**src/rtl/turfio_tx_framer_pkg.sv**
```systemverilog
// -----------------------------------------------------------------------------
// turfio_pkg
// Shared definitions for the SURF->TURFIO transmit framer and its helpers:
// default training/idle words, counter width, link state and byte index types.
// No ports (package).
// -----------------------------------------------------------------------------
package turfio_pkg;

  // Non-rotationally-symmetric so the far end can find bit and byte alignment.
  localparam logic [31:0] TRAIN_PATTERN_DEF = 32'hA55A6996;
  localparam logic [31:0] IDLE_WORD_DEF     = 32'h00000000;
  localparam int          CNT_WIDTH_DEF     = 16;

  typedef enum logic {
    TRAIN = 1'b0,
    RUN   = 1'b1
  } link_state_t;

  typedef logic [1:0] byte_idx_t;

  // Byte slot during which the next word is chosen and loaded.
  localparam byte_idx_t LAST_BYTE = 2'd3;

  // Byte that leaves the serializer first (MSB byte of the word).
  function automatic logic [7:0] msb_byte(input logic [31:0] word);
    return word[31:24];
  endfunction

endpackage

```
**src/rtl/turfio_tx_framer_if.sv**
```systemverilog
// -----------------------------------------------------------------------------
// turfio_tx_framer_if
// Word stream into the transmit framer (valid/ready, 32-bit data).
//   s_tdata  : data word, sampled only when s_tvalid & s_tready
//   s_tvalid : source has a word
//   s_tready : framer takes the word this clock
// master = the word source, slave = the framer.
// -----------------------------------------------------------------------------
interface turfio_tx_framer_if;
  import turfio_pkg::*;

  logic [31:0] s_tdata;
  logic        s_tvalid;
  logic        s_tready;

  modport master (
    output s_tdata,
    output s_tvalid,
    input  s_tready
  );

  modport slave (
    input  s_tdata,
    input  s_tvalid,
    output s_tready
  );

endinterface

```
**src/rtl/turfio_tx_framer_sat_counter.sv**
```systemverilog
// -----------------------------------------------------------------------------
// turfio_sat_counter
// Saturating up-counter with clear and enable. Clear wins over a coincident
// increment; the count sticks at all-ones.
//   clk_i   : clock
//   rst_i   : synchronous active-high reset (count -> 0)
//   clr_i   : clear count to 0
//   en_i    : increment by one
//   count_o : current count
// -----------------------------------------------------------------------------
module turfio_sat_counter
  import turfio_pkg::*;
#(
  parameter int WIDTH = CNT_WIDTH_DEF
) (
  input  logic             clk_i,
  input  logic             rst_i,
  input  logic             clr_i,
  input  logic             en_i,
  output logic [WIDTH-1:0] count_o
);

  logic [WIDTH-1:0] r_count;

  // Count register: reset, clear, saturating increment.
  always_ff @(posedge clk_i) begin
    if (rst_i) begin
      r_count <= '0;
    end else if (clr_i) begin
      r_count <= '0;
    end else if (en_i && (r_count != {WIDTH{1'b1}})) begin
      r_count <= r_count + WIDTH'(1);
    end else begin
      r_count <= r_count;
    end
  end

  assign count_o = r_count;

endmodule

```
**src/rtl/turfio_tx_framer.sv**
```systemverilog
// -----------------------------------------------------------------------------
// turfio_tx_framer
// SURF-side transmit framer. Takes 32-bit words from a valid/ready stream and
// emits one byte per clock (MSB byte first) to an 8:1 OSERDES. Sends a
// training pattern while train_i is high and an idle word when no data is
// offered. Words are chosen only at the byte-3 boundary, so a word is never
// truncated except by reset.
//   clk_i          : RXCLK-domain clock
//   rst_i          : synchronous active-high reset
//   train_i        : level, forces the training pattern (at next boundary)
//   s_axis         : word stream (slave side)
//   oserdes_data_o : byte to OSERDES, bit 7 first
//   frame_o        : high on byte 0 of every word
//   is_data_o      : high for all 4 bytes of an accepted data word
//   word_count_o   : saturating count of data words accepted
//   count_clr_i    : clears word_count_o (wins over an increment)
// -----------------------------------------------------------------------------
module turfio_tx_framer
  import turfio_pkg::*;
#(
  parameter logic [31:0] TRAIN_PATTERN = TRAIN_PATTERN_DEF,
  parameter logic [31:0] IDLE_WORD     = IDLE_WORD_DEF,
  parameter int          CNT_WIDTH     = CNT_WIDTH_DEF
) (
  input  logic                 clk_i,
  input  logic                 rst_i,
  input  logic                 train_i,
  turfio_tx_framer_if.slave    s_axis,
  output logic [7:0]           oserdes_data_o,
  output logic                 frame_o,
  output logic                 is_data_o,
  output logic [CNT_WIDTH-1:0] word_count_o,
  input  logic                 count_clr_i
);

  link_state_t r_state;
  link_state_t w_state_nxt;
  byte_idx_t   r_byte_cnt;
  logic [23:0] r_shreg;      // bytes 1..3 of the word currently on the wire
  logic [7:0]  r_data;
  logic        r_frame;
  logic        r_is_data;
  logic        w_boundary;
  logic        w_handshake;
  logic        w_is_data_nxt;
  logic [31:0] w_word_nxt;

  assign w_boundary = (r_byte_cnt == LAST_BYTE);

  // Ready only in RUN at the boundary; the TRAIN->RUN boundary never takes
  // data, so the first word after training is always an idle word.
  assign s_axis.s_tready = (r_state == RUN) & w_boundary & ~train_i;
  assign w_handshake     = s_axis.s_tready & s_axis.s_tvalid;

  // Link state register.
  always_ff @(posedge clk_i) begin
    if (rst_i) begin
      r_state <= TRAIN;
    end else begin
      r_state <= w_state_nxt;
    end
  end

  // Next state and next word, decided only at the boundary.
  always_comb begin
    w_state_nxt   = r_state;
    w_word_nxt    = IDLE_WORD;
    w_is_data_nxt = 1'b0;
    if (w_boundary) begin
      case (r_state)
        TRAIN: begin
          if (train_i) begin
            w_word_nxt = TRAIN_PATTERN;
          end else begin
            w_state_nxt = RUN;
            w_word_nxt  = IDLE_WORD;
          end
        end
        RUN: begin
          if (train_i) begin
            w_state_nxt = TRAIN;
            w_word_nxt  = TRAIN_PATTERN;
          end else if (w_handshake) begin
            w_word_nxt    = s_axis.s_tdata;
            w_is_data_nxt = 1'b1;
          end else begin
            w_word_nxt = IDLE_WORD;
          end
        end
        default: begin
          w_state_nxt = TRAIN;
          w_word_nxt  = TRAIN_PATTERN;
        end
      endcase
    end else begin
      w_state_nxt = r_state;
    end
  end

  // Byte counter, shift register and registered byte/frame/data-flag outputs.
  always_ff @(posedge clk_i) begin
    if (rst_i) begin
      r_byte_cnt <= 2'd0;
      r_shreg    <= 24'h000000;
      r_data     <= 8'h00;
      r_frame    <= 1'b0;
      r_is_data  <= 1'b0;
    end else begin
      r_byte_cnt <= r_byte_cnt + 2'd1;
      if (w_boundary) begin
        r_data    <= msb_byte(w_word_nxt);
        r_shreg   <= w_word_nxt[23:0];
        r_frame   <= 1'b1;
        r_is_data <= w_is_data_nxt;
      end else begin
        r_data    <= r_shreg[23:16];
        r_shreg   <= {r_shreg[15:0], 8'h00};
        r_frame   <= 1'b0;
        r_is_data <= r_is_data;
      end
    end
  end

  assign oserdes_data_o = r_data;
  assign frame_o        = r_frame;
  assign is_data_o      = r_is_data;

  turfio_sat_counter #(
    .WIDTH (CNT_WIDTH)
  ) u_word_cnt (
    .clk_i   (clk_i),
    .rst_i   (rst_i),
    .clr_i   (count_clr_i),
    .en_i    (w_handshake),
    .count_o (word_count_o)
  );

endmodule

```
**src/flat_wrapper.sv**
```systemverilog
// flat-port wrapper written by rule: the top's interface ports become plain ports
module turfio_tx_framer_flat import turfio_pkg::*;
#(
  parameter logic [31:0] TRAIN_PATTERN = TRAIN_PATTERN_DEF,
  parameter logic [31:0] IDLE_WORD     = IDLE_WORD_DEF,
  parameter int          CNT_WIDTH     = CNT_WIDTH_DEF
)
  (clk_i, rst_i, train_i, oserdes_data_o, frame_o, is_data_o, word_count_o, count_clr_i, s_axis_s_tdata, s_axis_s_tvalid, s_axis_s_tready);
  turfio_tx_framer_if s_axis_i ();
  input  logic clk_i;
  input  logic rst_i;
  input  logic train_i;
  output logic [7:0] oserdes_data_o;
  output logic frame_o;
  output logic is_data_o;
  output logic [CNT_WIDTH-1:0] word_count_o;
  input  logic count_clr_i;
  input wire logic [$bits(s_axis_i.s_tdata)-1:0] s_axis_s_tdata;
  input wire logic [$bits(s_axis_i.s_tvalid)-1:0] s_axis_s_tvalid;
  output wire logic [$bits(s_axis_i.s_tready)-1:0] s_axis_s_tready;
  assign s_axis_i.s_tdata = s_axis_s_tdata;
  assign s_axis_i.s_tvalid = s_axis_s_tvalid;
  assign s_axis_s_tready = s_axis_i.s_tready;
  turfio_tx_framer #(.TRAIN_PATTERN(TRAIN_PATTERN), .IDLE_WORD(IDLE_WORD), .CNT_WIDTH(CNT_WIDTH)) u_core (.clk_i(clk_i), .rst_i(rst_i), .train_i(train_i), .s_axis(s_axis_i), .oserdes_data_o(oserdes_data_o), .frame_o(frame_o), .is_data_o(is_data_o), .word_count_o(word_count_o), .count_clr_i(count_clr_i));
endmodule
```
**config.mk**
```make
export PLATFORM = asap7
export DESIGN_NAME = turfio_tx_framer_flat
export DESIGN_NICKNAME = d
export VERILOG_FILES = /design/src/rtl/turfio_tx_framer_pkg.sv /design/src/rtl/turfio_tx_framer_if.sv /design/src/rtl/turfio_tx_framer_sat_counter.sv /design/src/rtl/turfio_tx_framer.sv /design/src/flat_wrapper.sv
export SDC_FILE = /design/constraint.sdc
export NUM_CORES = 1
export LEC_CHECK = 0
export ABC_AREA = 1
export BUFFER_PORTS_ARGS = -buffer_cell BUFx2_ASAP7_75t_R
export CORE_MARGIN = 1.5
export CORE_UTILIZATION = 50
export CORNER = BC
export CTS_BUF_LIST = BUFx4_ASAP7_75t_R BUFx8_ASAP7_75t_R
export DETAILED_ROUTE_END_ITERATION = 8
export GPL_ROUTABILITY_DRIVEN = 0
export GPL_TIMING_DRIVEN = 1
export PLACE_DENSITY = 0.76
export SKIP_LAST_GASP = 1
export SYNTH_ARGS = -nofsm -noshare
export SYNTH_HDL_FRONTEND = slang
export SYNTH_SLANG_ARGS = --single-unit
```
**constraint.sdc**
```tcl
# times in ps, capacitances in fF
create_clock -name clk_i -period 350 [get_ports clk_i]
set_clock_uncertainty 10 [all_clocks]
set_input_delay 35 -clock clk_i [delete_from_list [all_inputs] [get_ports clk_i]]
set_output_delay 35 -clock clk_i [all_outputs]
set_load 3 [all_outputs]
```
==> results.toml, run 1 <==
[global_routing]
grt_pass1_vias = 2274
grtUsageTotal_pct = 6.19
grt-ovfl-total = 0
grt_max_degree = 33
grt_pass1_wl_um = 999

[layout]
layout.cells.non_filler = 398
final_layout_size_suffix_gt1_share_pct = 37.3
n_antenna_cell = 0
layout_common_cells = "BUFx2 (92), DFFHQNx1 (53), INVx1 (46)"
syn2layout_area_growth_pct = 24.6
final_common_cell = "BUFx2"
final_area_um2 = 42.1
nets = 374
n_fill_cell = 348

[pwr]
seq_power_share_pct = 59.8
leakagePower_nw = 23.3
combPwrFrac_pct = 9.2
powerDensity_mw_per_mm2 = 9270
switching_share_pct = 24.4
ir_drop_v = 0.00231
power_frac_clock_pct = 31.0
power_w = 0.000390
p_sw_w = 0.0000952
p_int_w = 0.000295

[logic_synthesis]
yosys-top-cells-area = "DFFHQNx1 (46%), AOI221x1 (7.2%), NOR2x1 (6.5%)"
postSynthCellCount = 249
synth-main-ff-cell = "DFFHQNx1"
syn_nets = 286
ys_warn_count = 1
synth_top_cell_area_share_pct = 45.7
ys_ff_latch = 53
ys_async_sr_fraction_pct = 0
netlist.top_cell.by_area = "DFFHQNx1"
ys_seq_area_share_pct = 45.7
synth.distinct_cells = 22
mappedNetlistArea_um2 = 33.8
syn-mean-instance-area_um2 = 0.136

[flow_run]
drv_cap = 0

[routing]
drt-pass1-iter-count = 4
vias = 2334
routed_wl_um = 621
first_iter_violations = 51
routedWlPerCell_um = 1.56
via_per_inst = 5.86
antenna_left = 0
drc_errors = 0

[floorplanning]
die_h_um = 11.2
rows = 30
core-area_um2 = 66.5
die_x_um = 11.2
start_util_pct = 50.9
fp.dieArea_um2 = 126
ios = 64

[clock_tree]
cts.reportedPaths.clkPinSlew_ps = 23
cts.sinks = 53
cts-root-buf = "BUFx4"
htree_levels = 2
clk_latency_ps = 44
post-cts-setup-buffers = 0
clk_path_buf_depth = 2
cts_made_buffers = 5
cts_tree = "done"

[timing]
fin_crit_sh_pct = 63.8
worstMarginPinSlew_ps = 124
slew_viol_final = 0
fmax_ghz = 4.48
report.final.hold_viol_count = 0
rsz0062_at_grt = "no"
relSlewSlack_pct = 61.2
fin_crit_ps = 223
setup_violations = 0
finalSetupTns_ps = 0
layout_setup_ws_ps = 127

[setup_path]
worstPathMaxFanout = 15
r2r-start = "u_core.u_word_cnt.count_o[0]"
cp.arrival_ps = 178
crit_start = "u_core.r_byte_cnt[0]"
crit_required_ps = 305
cp-end-kind = "output pin"
path_class = "reg2out"
startpoint_type = "flip-flop"

[placement]
postPlaceCellArea_um2 = 39.2
io_buffers = 63
place_ws_ps = 127
post-dp-hpwl_um = 453
dp.cells = 361

[worst_hold_path]
hp-start = "s_axis_s_tdata[6]"
hp-class = "in2reg"

[outcome]
status = "finished, final reports clean"
synthesized netlist by cell type (5+ instances only):
library cell	count
AO32x1	13
BUFx2	10
OAI21x1	5
AO21x1	13
AOI21x1	10
NOR2x2	6
INVx1	46
NOR2x1	25
OA21x2	7
DFFHQNx1	53
NAND2x1	24
AND3x1	5
AOI221x1	12
AND2x2	8
final cells by class:
cell class | instances | area (µm²) | share of cell area, %
Multi-Input combinational cell | 137 | 15.3 | 36.3
Clock buffer | 6 | 0.612 | 1.45
Sequential cell | 53 | 15.5 | 36.7
Inverter | 47 | 2.07 | 4.91
Tap cell | 60 | 1.75 | 4.15
Clock inverter | 2 | 0.175 | 0.415
Timing Repair Buffer | 93 | 6.79 | 16.1
final timing paths:
check                                        to  slack, ps  cells after the start
setup / recovery                s_axis_s_tready        127                      3
hold / removal                u_core.r_shreg[6]       0.05                      3
hold reg to reg        u_core.oserdes_data_o[2]         26                      1
setup reg to reg  u_core.u_word_cnt.count_o[14]        128                      6
state kept, by name, summed over array words and instances (netlist names):
register	count
u_core.u_word_cnt.count_o	16
u_core.is_data_o	1
u_core.r_shreg	24
u_core.r_state	1
u_core.r_byte_cnt	2
u_core.frame_o	1
u_core.oserdes_data_o	8
through the flow:
step	hold slack (ps)	util, %
2_1_floorplan	25.0	-
3_3_place_gp	27.7	59.0
3_5_place_dp	28.1	59.0
4_1_cts	0.00425	63.4
5_1_grt	0.154	63.4
6_report	0.0532	63.4
power by group through the flow:
stage	logic (W)	registers, W	clock network (W)
floorplan	0.0000172	0.000243	0
global placement	0.0000286	0.000243	0
detailed placement	0.0000288	0.000243	0
CTS	0.0000359	0.000233	0.000123
global route	0.0000377	0.000234	0.000128
finish	0.0000360	0.000233	0.000121
metal layers:
layer / wire [µm] / vias to the layer above / track usage (%)
M5: 39 / 0 / 2.66
M6: 0 / 0 / 0
M4: 49 / 39 / 2.50
M7: 0 / - / 0
M3: 288 / 118 / 12.1
M2: 244 / 1190 / 13.0
M1: - / 987 / -
cell families (layout without fill, tap and decap cells):
kind of cell	Yosys count	count (layout)	synth area share, %
compound gates	61	61	22.8
buf+inv	59	148	9.14
flops	53	53	45.7
simple gates	76	76	22.4
critical path, cell delays in order, from the launching register on:
cell	delay (ps)
DFFHQNx1	53
NOR3x2	35
AND2x2	27
BUFx2	17
repair_timing:
| item | 4_1_cts | 5_1_grt |
|---|---|---|
| hold endpoints to repair | 29 | 0 |
| hold buffers | 29 | 0 |
| resized for setup | 0 | 0 |
Power figures use the tool's default switching activity.
==> run 2: changes to the inputs <==
--- a/config.mk
+++ b/config.mk
@@ -5,7 +5,7 @@
 export SDC_FILE = /design/constraint.sdc
 export NUM_CORES = 1
 export LEC_CHECK = 0
-export ABC_AREA = 1
+export ABC_AREA = 0
 export BUFFER_PORTS_ARGS = -buffer_cell BUFx2_ASAP7_75t_R
 export CORE_MARGIN = 1.5
 export CORE_UTILIZATION = 50
@@ -14,7 +14,7 @@
 export DETAILED_ROUTE_END_ITERATION = 8
 export GPL_ROUTABILITY_DRIVEN = 0
 export GPL_TIMING_DRIVEN = 1
-export PLACE_DENSITY = 0.76
+export PLACE_DENSITY = 0.77
 export SKIP_LAST_GASP = 1
 export SYNTH_ARGS = -nofsm -noshare
 export SYNTH_HDL_FRONTEND = slang
==> constraint.sdc (replaced) <==
# times in ps, capacitances in fF
create_clock -name clk_i -period 215 [get_ports clk_i]
set_clock_uncertainty 10 [all_clocks]
set_input_delay 21.5 -clock clk_i [delete_from_list [all_inputs] [get_ports clk_i]]
set_output_delay 21.5 -clock clk_i [all_outputs]
set_load 3 [all_outputs]
==> run 2 against run 1 <==
The run now ends with negative hold slack unresolved. Combinational power is 89% higher. Global-route usage is 0.24 points higher. Sequential share of layout area increased by 0.22 points. Synthesized cell count shrank 5.6%. Via count up 5.1%. Register-to-register slack worse by 120 ps. Largest power group unchanged. First-iteration DRC count shrank 45%. Utilization grew 7.4 points. Final cell count is 3.8% higher. Area after synthesis decreased by 8.8%.
==> results.toml, run 2 <==
[timing]
rsz0062_at_grt = "no"
slew_viol_final = 0
hold-worst-slack_ps = -0.151
fin_crit_ps = 209
fin_crit_sh_pct = 97.2
setup_violations = 0
finalSetupTns_ps = 0
fmax_ghz = 4.79
report.final.hold_viol_count = 1
worstMarginPinSlew_ps = 120
relSlewSlack_pct = 62.4

[outcome]
status = "finished, violations left"
violations = "negative hold slack"

[setup_path]
cpLargestDelayFamily = "simple AND/OR/NAND/NOR gates"
cp.arrival_ps = 236
startpoint_type = "flip-flop"
path_class = "reg2reg"
path_buf_inv = 0
path_cells = "OR4x1, OR4x2, OR4x1, OAI21x1, AND3x2"
r2r_cells = 5
cpMaxStageDelayCell = "OR4x2"
r2r-start = "u_core.u_word_cnt.count_o[3]"
cp-end-kind = "flip-flop"
crit_path_frequent_cell = "OR4x1"
regToRegSetupSlack_ps = 6
worstPathMaxFanout = 7
crit_required_ps = 242
r2r_end = "u_core.u_word_cnt.count_o[9]"
cpPeakStageDelay_ps = 43

[worst_hold_path]
whs_endpoint = "u_core.r_shreg[13]"
hold_path_depth = 3
hp-start = "s_axis_s_tdata[13]"
hp-class = "in2reg"

[global_routing]
grtUsageTotal_pct = 6.43
grt_max_degree = 30
grt_pass1_wl_um = 1020
grt_pass1_vias = 2306
grt-ovfl-total = 0

[logic_synthesis]
postSynthCellCount = 235
synth-main-ff-cell = "DFFHQNx1"
synth_top_cell_area_share_pct = 50.1
syn-mean-instance-area_um2 = 0.131
mappedNetlistArea_um2 = 30.9
ys_seq_area_share_pct = 50.1
syn_nets = 272
ys_async_sr_fraction_pct = 0
ys_warn_count = 1
ys_top_cells_by_count = "DFFHQNx1 (53), INVx1 (53), AO21x1 (20)"
ys_ff_latch = 53
synth.distinct_cells = 26
netlist.top_cell.by_area = "DFFHQNx1"
yosys-top-cells-area = "DFFHQNx1 (50%), INVx1 (7.5%), AO21x1 (5.7%)"

[placement]
post-dp-hpwl_um = 431
io_buffers = 63
dp.cells = 358

[pwr]
power_w = 0.000639
powerDensity_mw_per_mm2 = 15300
ir_drop_v = 0.00477
leakagePower_nw = 26.7

[floorplanning]
die_x_um = 10.9
rows = 28
die_h_um = 10.9
start_util_pct = 52.1
core-area_um2 = 59.2
ios = 64
fp.dieArea_um2 = 118

[clock_tree]
cts.sinks = 53
clk_latency_ps = 45
cts-root-buf = "BUFx4"
cts_made_buffers = 5
clk_path_buf_depth = 2
cts_tree = "done"
htree_levels = 2
cts.reportedPaths.clkPinSlew_ps = 23

[routing]
routed_wl_um = 624
via_per_inst = 5.94
routedWlPerCell_um = 1.51
drc_errors = 0
drt-pass1-iter-count = 3
first_iter_violations = 28
vias = 2452
antenna_left = 0

[flow_run]
drv_cap = 0

[layout]
largest_reg_flops = 24
largest_register = "u_core.r_shreg"
nets = 393
syn2layout_area_growth_pct = 35.7
layout_common_cells = "BUFx2 (110), INVx1 (53), DFFHQNx1 (53)"
final_common_cell = "BUFx2"
n_antenna_cell = 0
final_layout_size_suffix_gt1_share_pct = 49.3
layout.cells.non_filler = 413
## run 2: cell types whose count changed after synthesis, sizes merged, moves of 5 or more
cell / change
NAND2: -22
INV: +6
NOR2: -23
AND3: +5
OA21: -5
AO21: +7
AOI221: -12
OR4: +6
AOI21: -8
OR3: +7
OA211: +15
## run 2: layout make-up
type	count	area, µm²
flip-flops and latches	53	15.5
inverters	53	2.32
repair buffers	127	9.51
clock buffers	5	0.510
well taps	56	1.63
fillers	320	17.3
multi-input cells	116	12.0
clock inverters	3	0.452
## run 2: worst max path at each step
| stage | start | to | slack [ps] | cells past startpoint |
|---|---|---|---|---|
| after floorplan | u_core.r_byte_cnt[0] | u_core.u_word_cnt.count_o[13] | -3 | 6 |
| after global placement | u_core.u_word_cnt.count_o[3] | u_core.u_word_cnt.count_o[13] | 2 | 5 |
| after detailed placement | u_core.u_word_cnt.count_o[3] | u_core.u_word_cnt.count_o[13] | 0.6 | 5 |
| after CTS | u_core.u_word_cnt.count_o[3] | u_core.u_word_cnt.count_o[13] | 4 | 5 |
| after global routing | u_core.u_word_cnt.count_o[3] | u_core.u_word_cnt.count_o[9] | 2 | 5 |
| final | u_core.u_word_cnt.count_o[3] | u_core.u_word_cnt.count_o[9] | 6 | 5 |
## run 2: worst reg2reg max path: stages (launching register included)
cell and delay, ps:
DFFHQNx1 40, OR4x1 38, OR4x2 44, OR4x1 38, OAI21x1 12, AND3x2 21
## run 2: routing by layer
metal | vias up | routed length (µm) | track usage (%)
M4 | 44 | 53 | 2.29
M1 | 1013 | - | -
M7 | - | 0 | 0
M5 | 0 | 47 | 3.60
M2 | 1249 | 233 | 13.1
M6 | 0 | 0 | 0
M3 | 146 | 289 | 12.4
## run 2: metrics by stage
stage / utilization [%] / setup WS (ps) / cell area (µm²) / hold WS (ps)
floorplan: - / -3.02 / 30.9 / 7.83
global placement: 63.3 / 2.25 / 37.5 / 22.8
detailed placement: 63.3 / 0.608 / 37.5 / 22.9
CTS: 70.6 / 3.82 / 41.8 / 0.0337
global route: 70.8 / 2.48 / 41.9 / 0.578
finish: 70.8 / 6.07 / 41.9 / -0.151
## run 2: logic make-up after synthesis
kind of cell,Yosys count,synth area share (%)
xor gates and xnor gates,4,2.13
AOI/OAI and AO/OA,61,21.1
DFF,53,50.1
and+or+nand+nor,51,15.7
buffers and inverters,66,11.1
## run 2: timing repair
item,CTS,global route
setup buffers,0,0
gates resized for setup,0,1
endpoints found under the hold margin,24,1
endpoints found under the setup margin,0,1
hold buffers,46,1
## run 2: report_power, final
part | total, W | internal (W) | switching, W
combinational | 0.0000681 | 0.0000403 | 0.0000278
sequential | 0.000380 | 0.000378 | 0.00000213
clock | 0.000190 | 0.0000651 | 0.000125
